## config.mk

```make
export PLATFORM = ihp-sg13g2
export DESIGN_NAME = proc_ctrl_fsm
export DESIGN_NICKNAME = d
export VERILOG_FILES = /design/src/rtl/proc_pkg.sv /design/src/rtl/ctrl_decode.sv /design/src/rtl/proc_ctrl_fsm.sv
export SDC_FILE = /design/constraint.sdc
export NUM_CORES = 1
export LEC_CHECK = 0
export BUFFER_PORTS_ARGS = -buffer_cell sg13g2_buf_4
export CAP_MARGIN = 15
export CORE_MARGIN = 20
export CORE_UTILIZATION = 53
export DETAILED_ROUTE_END_ITERATION = 8
export GPL_TIMING_DRIVEN = 0
export PLACE_DENSITY = 0.87
export SYNTH_ARGS = -nofsm -noshare
export SYNTH_HDL_FRONTEND = slang
export SYNTH_SLANG_ARGS = --single-unit
export TNS_END_PERCENT = 10
```

## constraint.sdc

```tcl
create_clock -name clk -period 1.93 [get_ports clk]
set_clock_uncertainty 0.05 [all_clocks]
set_input_delay 0.386 -clock clk [delete_from_list [all_inputs] [get_ports clk]]
set_output_delay 0.386 -clock clk [all_outputs]
set_load 0.01 [all_outputs]
```

## src/rtl/proc_pkg.sv

```systemverilog
// Shared types and instruction field positions for the 16-bit processor controller.
package proc_pkg;

    typedef enum logic [2:0] {
        S_IDLE,
        S_FETCH,
        S_WAIT,
        S_DECODE,
        S_EXEC,
        S_WB,
        S_HALT
    } state_t;

    typedef enum logic [1:0] {
        CLS_ALU   = 2'b00,
        CLS_LOADI = 2'b01,
        CLS_JMP   = 2'b10,
        CLS_HALT  = 2'b11
    } instr_class_t;

    typedef enum logic [1:0] {
        ALU_ADD = 2'b00,
        ALU_SUB = 2'b01,
        ALU_AND = 2'b10,
        ALU_OR  = 2'b11
    } alu_op_t;

    localparam int CLASS_HI = 15;
    localparam int CLASS_LO = 14;
    localparam int OP_HI    = 13;
    localparam int OP_LO    = 12;
    localparam int RD_HI    = 11;
    localparam int RD_LO    = 9;
    localparam int RS1_HI   = 8;
    localparam int RS1_LO   = 6;
    localparam int RS2_HI   = 5;
    localparam int RS2_LO   = 3;
    localparam int IMM_HI   = 7;
    localparam int IMM_LO   = 0;
    localparam int IMM_W    = IMM_HI - IMM_LO + 1;

endpackage

```

## src/rtl/ctrl_decode.sv

```systemverilog
// Pure combinational split of the instruction register into its fields.
module ctrl_decode
    import proc_pkg::*;
#(
    parameter int WIDTH = 16,
    parameter int PC_W  = 8
) (
    input  logic [WIDTH-1:0] ir,
    output instr_class_t     cls,
    output alu_op_t          op,
    output logic [2:0]       rd,
    output logic [2:0]       rs1,
    output logic [2:0]       rs2,
    output logic [WIDTH-1:0] imm,
    output logic [PC_W-1:0]  target
);

    assign cls    = instr_class_t'(ir[CLASS_HI:CLASS_LO]);
    assign op     = alu_op_t'(ir[OP_HI:OP_LO]);
    assign rd     = ir[RD_HI:RD_LO];
    assign rs1    = ir[RS1_HI:RS1_LO];
    assign rs2    = ir[RS2_HI:RS2_LO];
    assign imm    = {{(WIDTH-IMM_W){1'b0}}, ir[IMM_HI:IMM_LO]};
    assign target = ir[PC_W-1:0];

endmodule

```

## src/rtl/proc_ctrl_fsm.sv

```systemverilog
// Fetch/decode/execute/writeback controller: owns the state register, pc and ir.
// All outputs are Moore-decoded from state, ir and pc.
module proc_ctrl_fsm
    import proc_pkg::*;
#(
    parameter int WIDTH = 16,
    parameter int PC_W  = 8
) (
    input  logic             clk,
    input  logic             rst_n,
    input  logic             start,
    output logic             imem_req,
    output logic [PC_W-1:0]  imem_addr,
    input  logic             imem_valid,
    input  logic [WIDTH-1:0] imem_rdata,
    output logic [1:0]       alu_opcode,
    output logic [2:0]       rf_raddr1,
    output logic [2:0]       rf_raddr2,
    output logic [2:0]       rf_waddr,
    output logic             rf_we,
    output logic             wb_sel,
    output logic [WIDTH-1:0] imm_out,
    output logic [PC_W-1:0]  pc,
    output logic             halted
);

    state_t           state;
    state_t           next_state;
    logic [WIDTH-1:0] ir;

    instr_class_t     dec_cls;
    alu_op_t          dec_op;
    logic [2:0]       dec_rd;
    logic [2:0]       dec_rs1;
    logic [2:0]       dec_rs2;
    logic [WIDTH-1:0] dec_imm;
    logic [PC_W-1:0]  dec_target;
    logic             fields_valid;

    ctrl_decode #(
        .WIDTH (WIDTH),
        .PC_W  (PC_W)
    ) u_decode (
        .ir     (ir),
        .cls    (dec_cls),
        .op     (dec_op),
        .rd     (dec_rd),
        .rs1    (dec_rs1),
        .rs2    (dec_rs2),
        .imm    (dec_imm),
        .target (dec_target)
    );

    always_ff @(posedge clk or negedge rst_n) begin
        if (!rst_n) begin
            state <= S_IDLE;
            pc    <= '0;
            ir    <= '0;
        end else begin
            state <= next_state;
            if (state == S_WAIT && imem_valid) begin
                ir <= imem_rdata;
            end
            if (state == S_DECODE && dec_cls == CLS_JMP) begin
                pc <= dec_target;
            end else if (state == S_WB) begin
                pc <= pc + PC_W'(1);
            end
        end
    end

    // Field outputs are forced to zero outside DECODE..WB so idle/reset outputs stay quiet.
    always_comb begin
        next_state   = state;
        imem_req     = 1'b0;
        rf_we        = 1'b0;
        halted       = 1'b0;
        fields_valid = 1'b0;
        case (state)
            S_IDLE: begin
                if (start) next_state = S_FETCH;
            end
            S_FETCH: begin
                imem_req   = 1'b1;
                next_state = S_WAIT;
            end
            S_WAIT: begin
                if (imem_valid) next_state = S_DECODE;
            end
            S_DECODE: begin
                fields_valid = 1'b1;
                case (dec_cls)
                    CLS_ALU, CLS_LOADI: next_state = S_EXEC;
                    CLS_JMP:            next_state = S_FETCH;
                    default:            next_state = S_HALT;
                endcase
            end
            S_EXEC: begin
                fields_valid = 1'b1;
                next_state   = S_WB;
            end
            S_WB: begin
                fields_valid = 1'b1;
                rf_we        = 1'b1;
                next_state   = S_FETCH;
            end
            S_HALT: begin
                halted = 1'b1;
            end
            default: next_state = S_IDLE;
        endcase
    end

    assign imem_addr  = pc;
    assign alu_opcode = fields_valid ? dec_op  : ALU_ADD;
    assign rf_raddr1  = fields_valid ? dec_rs1 : 3'd0;
    assign rf_raddr2  = fields_valid ? dec_rs2 : 3'd0;
    assign rf_waddr   = fields_valid ? dec_rd  : 3'd0;
    assign imm_out    = fields_valid ? dec_imm : '0;
    assign wb_sel     = fields_valid && (dec_cls == CLS_LOADI);

endmodule

```

## ihp-sg13g2_excerpts/config.mk

```make
# From ihp-sg13g2/config.mk (excerpt)
# A value set with ?= is a default, which the design's own settings replace.
export DONT_USE_CELLS += \
sg13g2_lgcp_1 \
sg13g2_sighold \
sg13g2_slgcp_1 \
sg13g2_dfrbp_2
export MIN_ROUTING_LAYER    ?= Metal2
export MAX_ROUTING_LAYER    ?= Metal5
```

## ihp-sg13g2_excerpts/tech.lef

```lef
# From ihp-sg13g2/lef/sg13g2_tech.lef (excerpt)
LAYER Metal1
  TYPE ROUTING ;
  DIRECTION HORIZONTAL ;
  PITCH 0.42 ;
  WIDTH 0.16 ;
END Metal1
LAYER Metal2
  TYPE ROUTING ;
  DIRECTION VERTICAL ;
  PITCH 0.48 ;
  WIDTH 0.20 ;
END Metal2
LAYER Metal3
  TYPE ROUTING ;
  DIRECTION HORIZONTAL ;
  PITCH 0.42 ;
  WIDTH 0.20 ;
END Metal3
LAYER Metal4
  TYPE ROUTING ;
  DIRECTION VERTICAL ;
  PITCH 0.48 ;
  WIDTH 0.20 ;
END Metal4
LAYER Metal5
  TYPE ROUTING ;
  DIRECTION HORIZONTAL ;
  PITCH 0.42 ;
  WIDTH 0.20 ;
END Metal5
# From ihp-sg13g2/lef/sg13g2_stdcell.lef (excerpt)
SITE CoreSite
  CLASS CORE ;
  SIZE 0.48 BY 3.78 ;
END CoreSite
```

## ihp-sg13g2_excerpts/setRC.tcl

```tcl
# From ihp-sg13g2/setRC.tcl (excerpt)
# kohm/um and pF/um, for estimates until the routed wires are extracted.
set_layer_rc -layer Metal2 -resistance 2.53519E-03 -capacitance 1.69121E-04
set_layer_rc -layer Metal3 -resistance 1.54329E-03 -capacitance 1.82832E-04
set_layer_rc -layer Metal4 -resistance 6.31424E-04 -capacitance 1.66454E-04
set_layer_rc -layer Metal5 -resistance 6.84051E-04 -capacitance 8.57431E-05
set_wire_rc -signal -resistance 2.07259E-03 -capacitance 1.73072E-04
set_wire_rc -clock -resistance 2.48603E-03 -capacitance 1.44812E-04
```

## ihp-sg13g2_excerpts/cells.lib

```liberty
/* Excerpt of the cell library that the flow read, with its values unchanged. Cells: for some kinds
   of gate, the type with the most instances after synthesis of run 1. Some cells of the worst setup
   path after layout of run 1 are included. Some of that path's arcs have their delay table, with
   only the index points near the path's slews and loads. Other cells, attributes and tables are
   omitted. */
/* ihp-sg13g2/lib/sg13g2_stdcell_typ_1p20V_25C.lib */
library (sg13g2_stdcell_typ_1p20V_25C) {
  delay_model : table_lookup;
  capacitive_load_unit (1,pf);
  leakage_power_unit : "1pW";
  time_unit : "1ns";
  voltage_unit : "1V";
  nom_temperature : 25;
  nom_voltage : 1.2;
  operating_conditions (sg13g2_stdcell_typ_1p20V_25C) {
    process : 1;
    temperature : 25;
    voltage : 1.2;
  }
  lu_table_template (TIMING_DELAY_7x7ds1) {
    variable_1 : input_net_transition;
    variable_2 : total_output_net_capacitance;
  }
  cell (sg13g2_and2_1) {
    area : 9.072;
    cell_leakage_power : 137.61;
    pin (X) {
      direction : "output";
      function : "(A*B)";
      timing () {
        related_pin : "B";
        timing_sense : positive_unate;
        timing_type : combinational;
        cell_rise (TIMING_DELAY_7x7ds1) {
          index_1 ("0.0966, 0.174");
          index_2 ("0.001, 0.0234, 0.039");
          values ( \
            "0.101782, 0.171414, 0.21506", \
            "0.12286, 0.19369, 0.237393" \
          );
        }
      }
    }
    pin (A) {
      direction : "input";
      capacitance : 0.00254256;
      rise_capacitance : 0.00254437;
      fall_capacitance : 0.00254074;
    }
    pin (B) {
      direction : "input";
      capacitance : 0.00253612;
      rise_capacitance : 0.0025895;
      fall_capacitance : 0.00248274;
    }
  }
  cell (sg13g2_buf_1) {
    area : 7.2576;
    cell_leakage_power : 110.317;
    pin (X) {
      direction : "output";
      function : "A";
    }
    pin (A) {
      direction : "input";
      capacitance : 0.00226339;
      rise_capacitance : 0.00229273;
      fall_capacitance : 0.00223405;
    }
  }
  cell (sg13g2_buf_2) {
    area : 9.072;
    pin (X) {
      direction : "output";
      function : "A";
      timing () {
        related_pin : "A";
        timing_sense : positive_unate;
        timing_type : combinational;
        cell_rise (TIMING_DELAY_7x7ds1) {
          index_1 ("0.0186, 0.0966");
          index_2 ("0.001, 0.0468");
          values ( \
            "0.0560683, 0.126202", \
            "0.0935084, 0.164723" \
          );
        }
      }
    }
    pin (A) {
      direction : "input";
      capacitance : 0.00261926;
      rise_capacitance : 0.002663;
      fall_capacitance : 0.00257552;
    }
  }
  cell (sg13g2_dfrbpq_1) {
    area : 48.9888;
    cell_leakage_power : 510.516;
    pin (Q) {
      direction : "output";
      function : "IQ";
      timing () {
        related_pin : "CLK";
        timing_sense : non_unate;
        timing_type : rising_edge;
        cell_rise (TIMING_DELAY_7x7ds1) {
          index_1 ("0.0186, 0.0966, 0.174");
          index_2 ("0.001, 0.0234, 0.039");
          values ( \
            "0.156312, 0.221556, 0.264872", \
            "0.193883, 0.259702, 0.303134", \
            "0.219552, 0.28525, 0.328671" \
          );
        }
      }
    }
    pin (CLK) {
      direction : "input";
      capacitance : 0.00276968;
      rise_capacitance : 0.00296935;
      fall_capacitance : 0.00253673;
    }
    pin (D) {
      direction : "input";
      capacitance : 0.00141962;
      rise_capacitance : 0.00140953;
      fall_capacitance : 0.00142972;
    }
    pin (RESET_B) {
      direction : "input";
      capacitance : 0.00508666;
      rise_capacitance : 0.00509659;
      fall_capacitance : 0.00507838;
    }
    ff (IQ,IQN) {
      clear : "RESET_B'";
      clocked_on : "CLK";
      next_state : "D";
    }
  }
  cell (sg13g2_mux2_1) {
    area : 18.144;
    cell_leakage_power : 246.339;
    pin (X) {
      direction : "output";
      function : "(!S*A0)+(S*A1)";
    }
    pin (A0) {
      direction : "input";
      capacitance : 0.00278055;
      rise_capacitance : 0.00282301;
      fall_capacitance : 0.00273808;
    }
    pin (A1) {
      direction : "input";
      capacitance : 0.00288461;
      rise_capacitance : 0.0029269;
      fall_capacitance : 0.00284232;
    }
    pin (S) {
      direction : "input";
      capacitance : 0.00505031;
      rise_capacitance : 0.00509659;
      fall_capacitance : 0.00500403;
    }
  }
  cell (sg13g2_nand2b_2) {
    area : 14.5152;
    pin (Y) {
      direction : "output";
      function : "!(!A_N*B)";
      timing () {
        related_pin : "B";
        timing_sense : negative_unate;
        timing_type : combinational;
        cell_rise (TIMING_DELAY_7x7ds1) {
          index_1 ("0.0966, 0.174, 0.3294");
          index_2 ("0.001, 0.0468, 0.078");
          values ( \
            "0.0386663, 0.129232, 0.174052", \
            "0.0476274, 0.162803, 0.213004", \
            "0.0583071, 0.215122, 0.278341" \
          );
        }
      }
    }
    pin (A_N) {
      direction : "input";
      capacitance : 0.00219968;
      rise_capacitance : 0.00223209;
      fall_capacitance : 0.00216728;
    }
    pin (B) {
      direction : "input";
      capacitance : 0.00561566;
      rise_capacitance : 0.00570838;
      fall_capacitance : 0.00552294;
    }
  }
  cell (sg13g2_nand3_1) {
    area : 9.072;
    cell_leakage_power : 87.1848;
    pin (Y) {
      direction : "output";
      function : "!(A*B*C)";
    }
    pin (A) {
      direction : "input";
      capacitance : 0.00287977;
      rise_capacitance : 0.00291574;
      fall_capacitance : 0.0028438;
    }
    pin (B) {
      direction : "input";
      capacitance : 0.00300949;
      rise_capacitance : 0.00311491;
      fall_capacitance : 0.00290407;
    }
    pin (C) {
      direction : "input";
      capacitance : 0.00297917;
      rise_capacitance : 0.00310025;
      fall_capacitance : 0.00285809;
    }
  }
}
```

The excerpt's cells in the synthesized netlist of run 1
{"cell_type": "dfrbpq_1", "count": 27, "area_um2": 1322.7}
{"cell_type": "buf_1", "count": 21, "area_um2": 152.4}
{"cell_type": "mux2_1", "count": 17, "area_um2": 308.4}
{"cell_type": "and2_1", "count": 17, "area_um2": 154.2}
{"cell_type": "nand3_1", "count": 10, "area_um2": 90.7}
{"cell_type": "buf_2", "count": 2, "area_um2": 18.1}
{"cell_type": "nand2b_2", "count": 1, "area_um2": 14.5}
{"cell_type": "other types (23)", "count": 56, "area_um2": 560.5}
{"cell_type": "total", "count": 151, "area_um2": 2621.7}

Worst setup path after layout of run 1, arc by arc
Loads are pin plus wire capacitance. Wire resistance can move a delay away from a plain table lookup.
{"block": "layout_path_start", "path_type": "reg2out", "launch_clk_at_ns": 0.1940}
{"cell_type": "dfrbpq_1", "arc": "CLK to Q", "edges": "rise to rise", "wire_delay_in_ns": 0.0000, "input_slew_ns": 0.0465, "output_load_pF": 0.0285, "arc_delay_ns": 0.2492, "out_arrival_ns": 0.4432}
{"cell_type": "nand3b_1", "arc": "B to Y", "edges": "rise to fall", "wire_delay_in_ns": 0.0002, "input_slew_ns": 0.1212, "output_load_pF": 0.0168, "arc_delay_ns": 0.1920, "out_arrival_ns": 0.6353}
{"cell_type": "nand2b_2", "arc": "B to Y", "edges": "fall to rise", "wire_delay_in_ns": 0.0001, "input_slew_ns": 0.1665, "output_load_pF": 0.0271, "arc_delay_ns": 0.1106, "out_arrival_ns": 0.7461}
{"cell_type": "buf_2", "arc": "A to X", "edges": "rise to rise", "wire_delay_in_ns": 0.0005, "input_slew_ns": 0.0912, "output_load_pF": 0.0134, "arc_delay_ns": 0.1101, "out_arrival_ns": 0.8567}
{"cell_type": "buf_1", "arc": "A to X", "edges": "rise to rise", "wire_delay_in_ns": 0.0001, "input_slew_ns": 0.0402, "output_load_pF": 0.0353, "arc_delay_ns": 0.1577, "out_arrival_ns": 1.0145}
{"cell_type": "and2_1", "arc": "B to X", "edges": "rise to rise", "wire_delay_in_ns": 0.0002, "input_slew_ns": 0.1491, "output_load_pF": 0.0087, "arc_delay_ns": 0.1403, "out_arrival_ns": 1.1551}
{"cell_type": "buf_1", "arc": "A to X", "edges": "rise to rise", "wire_delay_in_ns": 0.0001, "input_slew_ns": 0.0493, "output_load_pF": 0.0080, "arc_delay_ns": 0.0832, "out_arrival_ns": 1.2384}
{"cell_type": "buf_4", "arc": "A to X", "edges": "rise to rise", "wire_delay_in_ns": 0.0001, "input_slew_ns": 0.0419, "output_load_pF": 0.0179, "arc_delay_ns": 0.0970, "out_arrival_ns": 1.3355}
{"block": "layout_path_end", "t_arrival_ns": 1.3360, "required_time_ns": 1.4940, "setup_slack_ns": 0.1580}

==> results of run 1 <==
[layer usage]
metal	wire length, um	vias to the layer above
Metal1	-	678
Metal2	3840	631
Metal3	2500	39
Metal4	138	0
Metal5	0	-
[layout by cell type, fill, tap and decap left out, types with 2 or more instances in the layout]
| master | instances |
|---|---|
| nand3_1 | 10 |
| tielo | 8 |
| buf_8 | 2 |
| nand2_1 | 4 |
| dfrbpq_1 | 27 |
| a22oi_1 | 3 |
| a221oi_1 | 2 |
| and2_1 | 17 |
| nand2b_1 | 3 |
| nand3b_1 | 2 |
| nor2_1 | 6 |
| buf_4 | 64 |
| nand4_1 | 3 |
| or3_1 | 2 |
| mux2_1 | 17 |
| o21ai_1 | 5 |
| and3_1 | 2 |
| a21oi_1 | 4 |
| inv_1 | 6 |
| buf_1 | 33 |
| nor3_1 | 2 |
| buf_2 | 2 |
| nor2b_1 | 3 |
[worst min-delay path: cells and delay by family (launching register included)]
kind             cells  cell delay (ns)
flip-flops           1             0.19
AND/OR/NAND/NOR      1             0.04
AO/OA/AOI/OAI        1             0.04
[cells by family after synthesis]
logic type,after synthesis,share of synthesized area
XOR/XNOR,1,0.00554
flip-flops,27,0.505
AO/OA/AOI/OAI,14,0.0546
buffers and inverters,32,0.102
multiplexers,17,0.118
other,1,0.00277
AND/OR/NAND/NOR,59,0.213
[worst min path at each step]
stage | end | slack, ns | cells past startpoint
global route | imem_addr[0]$_DFFE_PN0P_ | 0.28 | 2
finish | imem_addr[0]$_DFFE_PN0P_ | 0.26 | 2
global placement | imem_addr[0]$_DFFE_PN0P_ | 0.24 | 2
detailed placement | imem_addr[0]$_DFFE_PN0P_ | 0.25 | 2
CTS | imem_addr[0]$_DFFE_PN0P_ | 0.26 | 2
floorplan | imem_addr[0]$_DFFE_PN0P_ | 0.22 | 2
[power groups by stage]
stage | sequential, mW | combinational (mW) | clock [mW]
after floorplan | 1.27 | 0.518 | 0
after global routing | 1.32 | 1.13 | 0.240
after CTS | 1.30 | 1.05 | 0.222
final | 1.30 | 1.04 | 0.215
after detailed placement | 1.31 | 1.04 | 0
after global placement | 1.29 | 0.984 | 0
[flip-flops by register name (all words and copies together), names as in the netlist]
signal     flops
state          3
ir            16
imem_addr      8
[area by class of cell]
cell class / count / area (um^2)
flip-flops and latches: 27 / 1320
repair buffers: 70 / 929
plain buffers: 26 / 232
clock inverters: 1 / 5.44
tie cells: 8 / 58.1
fillers: 188 / 824
clock buffers: 5 / 72.6
multi-input cells: 91 / 1030
inverters: 6 / 34.5
[stage by stage]
stage          power (mW)  instance area [um^2]
2_1_floorplan        1.78                  2670
3_3_place_gp         2.27                  3510
3_5_place_dp         2.35                  3590
4_1_cts              2.57                  3670
5_1_grt              2.69                  3680
6_report             2.56                  3680
==> flow_summary.toml, run 1 <==
[detailed_routing]
remaining_drc_errors = 0
drtIter0Drc = 81
wl_um = 6480
first_pass_iters = 4
route.vias.total = 1348
vias_per_cell = 5.76
wl_per_cell_um = 27.7
ant_nets = 0

[synth]
synthesis.instances = 151
yosys_most_used_dff = "dfrbpq_1"
yosys.area.top_type_share = 0.505
ys_seq_area_frac = 0.505
synth_area_leader_cell = "dfrbpq_1"
synth.area.top_cells = "dfrbpq_1 50%, mux2_1 12%, and2_1 5.9%, buf_1 5.8%, nand3_1 3.5%"
postSynthAreaPerCell_um2 = 17.4
synthTopCellsByCount = "27 x dfrbpq_1, 21 x buf_1, 17 x and2_1, 17 x mux2_1, 10 x nand3_1"
synth_cell_types = 30
yosysMostFrequentCell = "dfrbpq_1"
ys_ff_latch = 27
synth_warnings = 1
syn_area_um2 = 2620

[floorplanning]
coreArea_um2 = 4500
die_w_um = 110
dieArea_um2 = 12200
start_util = 0.582
io-pin-count = 67
tap_cells = 0
die_h_um = 110
rows = 17

[clock_network]
cts.sinks = 27
clock_latency_ns = 0.19
post-cts-setup-buffer-count = 0
clkTransAtPathRegs_ns = 0.05
htree_levels = 2
cts-hold-fix-buffers = 0
clk_path_buf_depth = 2
ctsRootBufferMaster = "buf_4"
cts_tree = "done"
numCtsBuffers = 5
cts_resized = 0

[critical_path]
endpoint = "rf_raddr1[0]"
cpPeakStageDelay_ns = 0.25
path_buf_inv = 4
reg2reg_depth = 7
crit_start = "state[0]$_DFFE_PN0P_"
path_delay_family = "buffers and inverters"
cp-end-kind = "output pin"
cp_cell_sequence = "nand3b_1, nand2b_2, buf_2, buf_1, and2_1, buf_1, buf_4"
crit_cells = 7
crit_slowest_cell = "dfrbpq_1"
worstPathRequired_ns = 1.49
critical_path.most_common_cell = "buf_1"
reg2reg_slack_ns = 0.56
r2r_start = "state[1]$_DFFE_PN0P_"
rr_endpoint = "ir[13]$_DFFE_PN0P_"
worstPathMaxFanout = 8
worst_setup_path_start_kind = "register"
critPathArrivalTime_ns = 1.34
critPathKind = "register to output pin"

[pwr]
swShare = 0.278
power_density_nw_per_um2 = 695
seqPwrFrac = 0.508
cell_internal_pwr_mw = 1.85
p_switching_mw = 0.710
clockPowerShare = 0.084
p_leak_nw = 82.5
p_comb_frac = 0.408
ir_worst_vdd_mv = 5.35

[sta]
hold_slack_ns = 0.256
max_freq_mhz = 564
tns_ns = 0
fin_crit_ns = 1.77
slew_headroom = 0.902
timing.final.crit_share = 0.918
drv_slew = 0
hold_viol_final = 0
drv_fanout = 0
tightest_slew_ns = 0.245
setup-violations-final = 0
rsz0062_at_grt = "false"
setup_slack_ns = 0.158

[layout]
drive_gt1_frac = 0.308
area_growth_pct = 40.3
utilization = 0.817
layout.cells.non_filler = 234
nNetsFinal = 255
diodes = 0

[grt]
use_metal3 = 0.102
gr-usage-all-layers = 0.0753
metal2_usage = 0.214
grt_overflow = 0
antenna_found_initial = 0
grtUsagemetal4 = 0.000393
top_usage_layer = "Metal2"
grt_max_degree = 9
grt_pass1_wl_um = 9890
grt_pass1_vias = 1347

[place]
place_ws_ns = 0.333
hpwl_um = 5380
place_inst = 226
io_buffers = 58
routabilityCongestion = 0.536

[worst_hold_path]
hp-start = "ir[0]$_DFFE_PN0P_"
min_path_type = "register to register"

[flow_run]
maxCapViolations = 0

[outcome]
status = "complete, no violations"
Note: power is estimated with default switching activity, not from simulation.
==> run 2, diff against run 1 <==
--- a/config.mk
+++ b/config.mk
@@ -11,7 +11,7 @@
 export CORE_UTILIZATION = 53
 export DETAILED_ROUTE_END_ITERATION = 8
 export GPL_TIMING_DRIVEN = 0
-export PLACE_DENSITY = 0.87
+export PLACE_DENSITY_LB_ADDON = 0.08
 export SYNTH_ARGS = -nofsm -noshare
 export SYNTH_HDL_FRONTEND = slang
 export SYNTH_SLANG_ARGS = --single-unit
==> constraint.sdc (replaced) <==
create_clock -name clk -period 1.93 [get_ports clk]
set_clock_uncertainty 0.05 [all_clocks]
set_input_delay 0.0965 -clock clk [delete_from_list [all_inputs] [get_ports clk]]
set_output_delay 0.0965 -clock clk [all_outputs]
set_load 0.01 [all_outputs]
==> flow_summary.toml, run 2 (synthesized netlist as in run 1, its figures left out) <==
[detailed_routing]
vias_per_cell = 5.70
remaining_drc_errors = 0
wl_per_cell_um = 27.2
drtIter0Drc = 52
ant_nets = 0
first_pass_iters = 4
route.vias.total = 1316
wl_um = 6280

[critical_path]
critPathKind = "register to output pin"
worst_setup_path_start_kind = "register"
crit_slowest_cell = "dfrbpq_1"
critical_path.most_common_cell = "buf_1"
worstPathMaxFanout = 8
cpPeakStageDelay_ns = 0.24
cp_cell_sequence = "nand3b_1, nand2b_2, buf_2, buf_1, and2_1, buf_1, buf_4"
critPathArrivalTime_ns = 1.39
worstPathRequired_ns = 1.78
cp-end-kind = "output pin"

[clock_network]
post-cts-setup-buffer-count = 0
clk_path_buf_depth = 2
htree_levels = 2
ctsRootBufferMaster = "buf_4"
cts-hold-fix-buffers = 0
numCtsBuffers = 5
clock_latency_ns = 0.20
cts_tree = "done"
cts_resized = 0
cts.sinks = 27
clkTransAtPathRegs_ns = 0.05

[flow_run]
maxCapViolations = 0

[pwr]
power_density_nw_per_um2 = 695
p_total_mw = 2.54
p_leak_nw = 88.9
ir_worst_vdd_mv = 4.83

[floorplanning]
dieArea_um2 = 12200
die_h_um = 110
rows = 17
die_w_um = 110
io-pin-count = 67
coreArea_um2 = 4500
start_util = 0.582
tap_cells = 0

[grt]
gr-usage-all-layers = 0.0737
grt_pass1_wl_um = 9670
grt_pass1_vias = 1384
antenna_found_initial = 0
grt_overflow = 0
grt_max_degree = 9

[layout]
layout.cells.non_filler = 231
area_growth_pct = 39.5
final_cell_mix = "64 x buf_4, 30 x buf_1, 27 x dfrbpq_1"
largest_reg_flops = 16
nNetsFinal = 252
drive_gt1_frac = 0.312
layout_commonest_cell = "buf_4"
diodes = 0
regMostFlops = "ir"
utilization = 0.812

[sta]
drv_slew = 0
slew_headroom = 0.900
fin_crit_ns = 1.54
rsz0062_at_grt = "false"
setup-violations-final = 0
tns_ns = 0
hold_slack_ns = 0.0336
max_freq_mhz = 651
timing.final.crit_share = 0.796
hold_viol_final = 0
drv_fanout = 0
tightest_slew_ns = 0.250

[place]
routabilityCongestion = 0.557
io_buffers = 58
place_inst = 225
hpwl_um = 5250

[outcome]
status = "complete, no violations"

[worst_hold_path]
min_path_type = "input port to register"
run 2: critical path, delay by kind of cell, from the launching register on:
kind,cells,cell delay (ns)
buffers and inverters,4,0.48
flip-flops,1,0.24
AND/OR/NAND/NOR,3,0.47
run 2: metrics by stage:
stage          worst slack [ns]  instance area [um^2]
6_report                  0.395                  3660
5_1_grt                   0.274                  3660
4_1_cts                   0.381                  3660
3_5_place_dp              0.599                  3580
3_3_place_gp              0.805                  3510
2_1_floorplan             0.953                  2670
run 2: area by class of cell:
type / count / area [um^2]
multi-input cells: 91 / 1030
repair buffers: 67 / 907
clock inverters: 1 / 5.44
flip-flops and latches: 27 / 1320
plain buffers: 26 / 232
inverters: 6 / 34.5
tie cells: 8 / 58.1
fillers: 171 / 846
clock buffers: 5 / 72.6
run 2: report_power, final:
group | internal, mW | switching [mW] | total, mW
Sequential | 1.13 | 0.167 | 1.30
Combinational | 0.616 | 0.416 | 1.03
Clock | 0.0975 | 0.118 | 0.216
run 2: final timing paths:
| path | startpoint | to | slack [ns] | cells past startpoint |
|---|---|---|---|---|
| worst min-delay path | imem_rdata[6] | ir[6]$_DFFE_PN0P_ | 0.03 | 2 |
| max in group asynchronous | rst_n | ir[13]$_DFFE_PN0P_ | 1.29 | 3 |
| worst min register to register | ir[0]$_DFFE_PN0P_ | imem_addr[0]$_DFFE_PN0P_ | 0.26 | 2 |
| min in group asynchronous | rst_n | ir[1]$_DFFE_PN0P_ | 0.21 | 2 |
| worst max register to register | state[1]$_DFFE_PN0P_ | ir[8]$_DFFE_PN0P_ | 0.59 | 7 |
| worst max-delay path | state[0]$_DFFE_PN0P_ | rf_raddr1[0] | 0.39 | 7 |
run 2: metal layers:
layer   GRT usage  wire, um  up-vias
Metal1          -         -      668
Metal2      0.192      3430      601
Metal3      0.113      2690       47
Metal4          0       161        0
Metal5          0         0        -
==> run 3, diff against run 2 <==
--- a/config.mk
+++ b/config.mk
@@ -8,7 +8,7 @@
 export BUFFER_PORTS_ARGS = -buffer_cell sg13g2_buf_4
 export CAP_MARGIN = 15
 export CORE_MARGIN = 20
-export CORE_UTILIZATION = 53
+export CORE_UTILIZATION = 49
 export DETAILED_ROUTE_END_ITERATION = 8
 export GPL_TIMING_DRIVEN = 0
 export PLACE_DENSITY_LB_ADDON = 0.08
==> constraint.sdc (replaced) <==
create_clock -name clk -period 1.5 [get_ports clk]
set_clock_uncertainty 0.05 [all_clocks]
set_input_delay 0.075 -clock clk [delete_from_list [all_inputs] [get_ports clk]]
set_output_delay 0.075 -clock clk [all_outputs]
set_load 0.01 [all_outputs]
==> flow_summary.toml, run 3 (synthesized netlist as in run 1, its figures left out) <==
[detailed_routing]
remaining_drc_errors = 0
wl_per_cell_um = 26.1
ant_nets = 0
route.vias.total = 1266
vias_per_cell = 5.43
first_pass_iters = 4
wl_um = 6070
drtIter0Drc = 82

[floorplanning]
die_w_um = 113
dieArea_um2 = 12800
coreArea_um2 = 4960
rows = 18
tap_cells = 0
die_h_um = 113
io-pin-count = 67
start_util = 0.528

[sta]
fin_crit_ns = 1.40
drv_fanout = 0
tightest_slew_ns = 0.231
timing.final.crit_share = 0.934
drv_slew = 0
slew_headroom = 0.908
setup-violations-final = 0
max_freq_mhz = 714
hold_viol_final = 0
hold_slack_ns = 0.0171

[critical_path]
endpoint = "rf_raddr2[1]"
rr_endpoint = "ir[11]$_DFFE_PN0P_"
reg2reg_slack_ns = 0.22
reg2reg_depth = 7
critPathKind = "register to output pin"
worst_setup_path_start_kind = "register"
r2r_start = "state[1]$_DFFE_PN0P_"
cpPeakStageDelay_ns = 0.24
crit_slowest_cell = "dfrbpq_1"
cp-end-kind = "output pin"
crit_start = "state[0]$_DFFE_PN0P_"
critical_path.most_common_cell = "buf_2"
worstPathRequired_ns = 1.37
cp_cell_sequence = "nand3b_1, nand2b_2, buf_2, buf_2, and2_1, buf_1, buf_4"
critPathArrivalTime_ns = 1.28
worstPathMaxFanout = 8

[layout]
multi_input_area_um2 = 1030
nNetsFinal = 254
largest_reg_flops = 16
final_cell_mix = "64 x buf_4, 30 x buf_1, 27 x dfrbpq_1"
area_growth_pct = 40.2
area.sequential_um2 = 1320
regMostFlops = "ir"
layout_commonest_cell = "buf_4"
utilization = 0.740
drive_gt1_frac = 0.318
fill_cells = 220
diodes = 0

[place]
io_buffers = 58
hpwl_um = 5120
routabilityCongestion = 0.522

[grt]
grt_pass1_wl_um = 9130
grt_overflow = 0
grt_max_degree = 9
metal2_usage = 0.191
antenna_found_initial = 0
grt_pass1_vias = 1271
top_usage_layer = "Metal2"
use_metal3 = 0.0930
grtUsagemetal4 = 0
gr-usage-all-layers = 0.0678

[pwr]
p_leak_nw = 111
p_switching_mw = 0.887
power_density_nw_per_um2 = 888
clockPowerShare = 0.083
seqPwrFrac = 0.513
cell_internal_pwr_mw = 2.38
swShare = 0.272
p_comb_frac = 0.404
ir_worst_vdd_mv = 3.41

[clock_network]
clock_latency_ns = 0.19
cts.sinks = 27
clkTransAtPathRegs_ns = 0.05
cts-hold-fix-buffers = 0
numCtsBuffers = 5
clk_path_buf_depth = 2
ctsRootBufferMaster = "buf_4"
cts_tree = "done"
htree_levels = 2

[flow_run]
maxCapViolations = 0

[worst_hold_path]
min_path_type = "input port to register"

[outcome]
status = "complete, no violations"
==> run 3: cell count changes in the layout (fill, tap and decap cells not counted), sizes merged <==
| cell | previous run | this run |
|---|---|---|
| buf | 98 | 100 |
==> run 3: worst min-delay path by stage <==
stage | startpoint | end | depth (start not counted)
2_1_floorplan | rst_n | imem_addr[0]$_DFFE_PN0P_ | 0
3_3_place_gp | imem_rdata[4] | ir[4]$_DFFE_PN0P_ | 2
3_5_place_dp | imem_rdata[10] | ir[10]$_DFFE_PN0P_ | 2
4_1_cts | imem_rdata[4] | ir[4]$_DFFE_PN0P_ | 2
5_1_grt | imem_rdata[3] | ir[3]$_DFFE_PN0P_ | 2
6_report | imem_rdata[4] | ir[4]$_DFFE_PN0P_ | 2
==> run 3: final cells by class <==
cell class / instances / share of cell area
clock buffer: 5 / 0.0197
timing repair buffer: 69 / 0.252
inverter: 6 / 0.00938
clock inverter: 1 / 0.00148
tie: 8 / 0.0158
multi-input combinational: 91 / 0.279
sequential: 27 / 0.360
buffer: 26 / 0.0632
==> run 3: critical path: cells and delay by family (launching register included) <==
kind | cells | cell delay (ns)
DFF | 1 | 0.24
buffers and inverters | 4 | 0.41
and+or+nand+nor | 3 | 0.43
==> run 3: stage by stage <==
step / worst slack, ns / power, mW / TNS [ns] / instances / area (um^2)
global route: -0.000992 / 3.44 / -0.000992 / 233 / 3680
finish: 0.0996 / 3.26 / 0 / 233 / 3680
detailed placement: 0.136 / 3.01 / 0 / 226 / 3590
CTS: 0.0179 / 3.29 / 0 / 232 / 3670
floorplan: 0.523 / 2.30 / 0 / 158 / 2670
global placement: 0.414 / 2.93 / 0 / 216 / 3510
==> run 3: repair_timing <==
item,4_1_cts,5_1_grt
setup endpoints to repair,0,13
endpoints found under the hold margin,0,0
resized for setup,0,2
setup buffers,0,1
==> run 3: metal layers <==
metal   part of all wire  up-vias  wire length, um
Metal1                 -      674                -
Metal2              0.58      568             3550
Metal3              0.40       24             2410
Metal4             0.018        0              108
Metal5                 0        -                0
==> run 3: power by group through the flow <==
stage	clock, mW	combinational [mW]	sequential, mW
floorplan	0	0.666	1.63
global placement	0	1.27	1.66
detailed placement	0	1.33	1.69
CTS	0.279	1.33	1.68
global route	0.300	1.43	1.71
finish	0.272	1.32	1.68
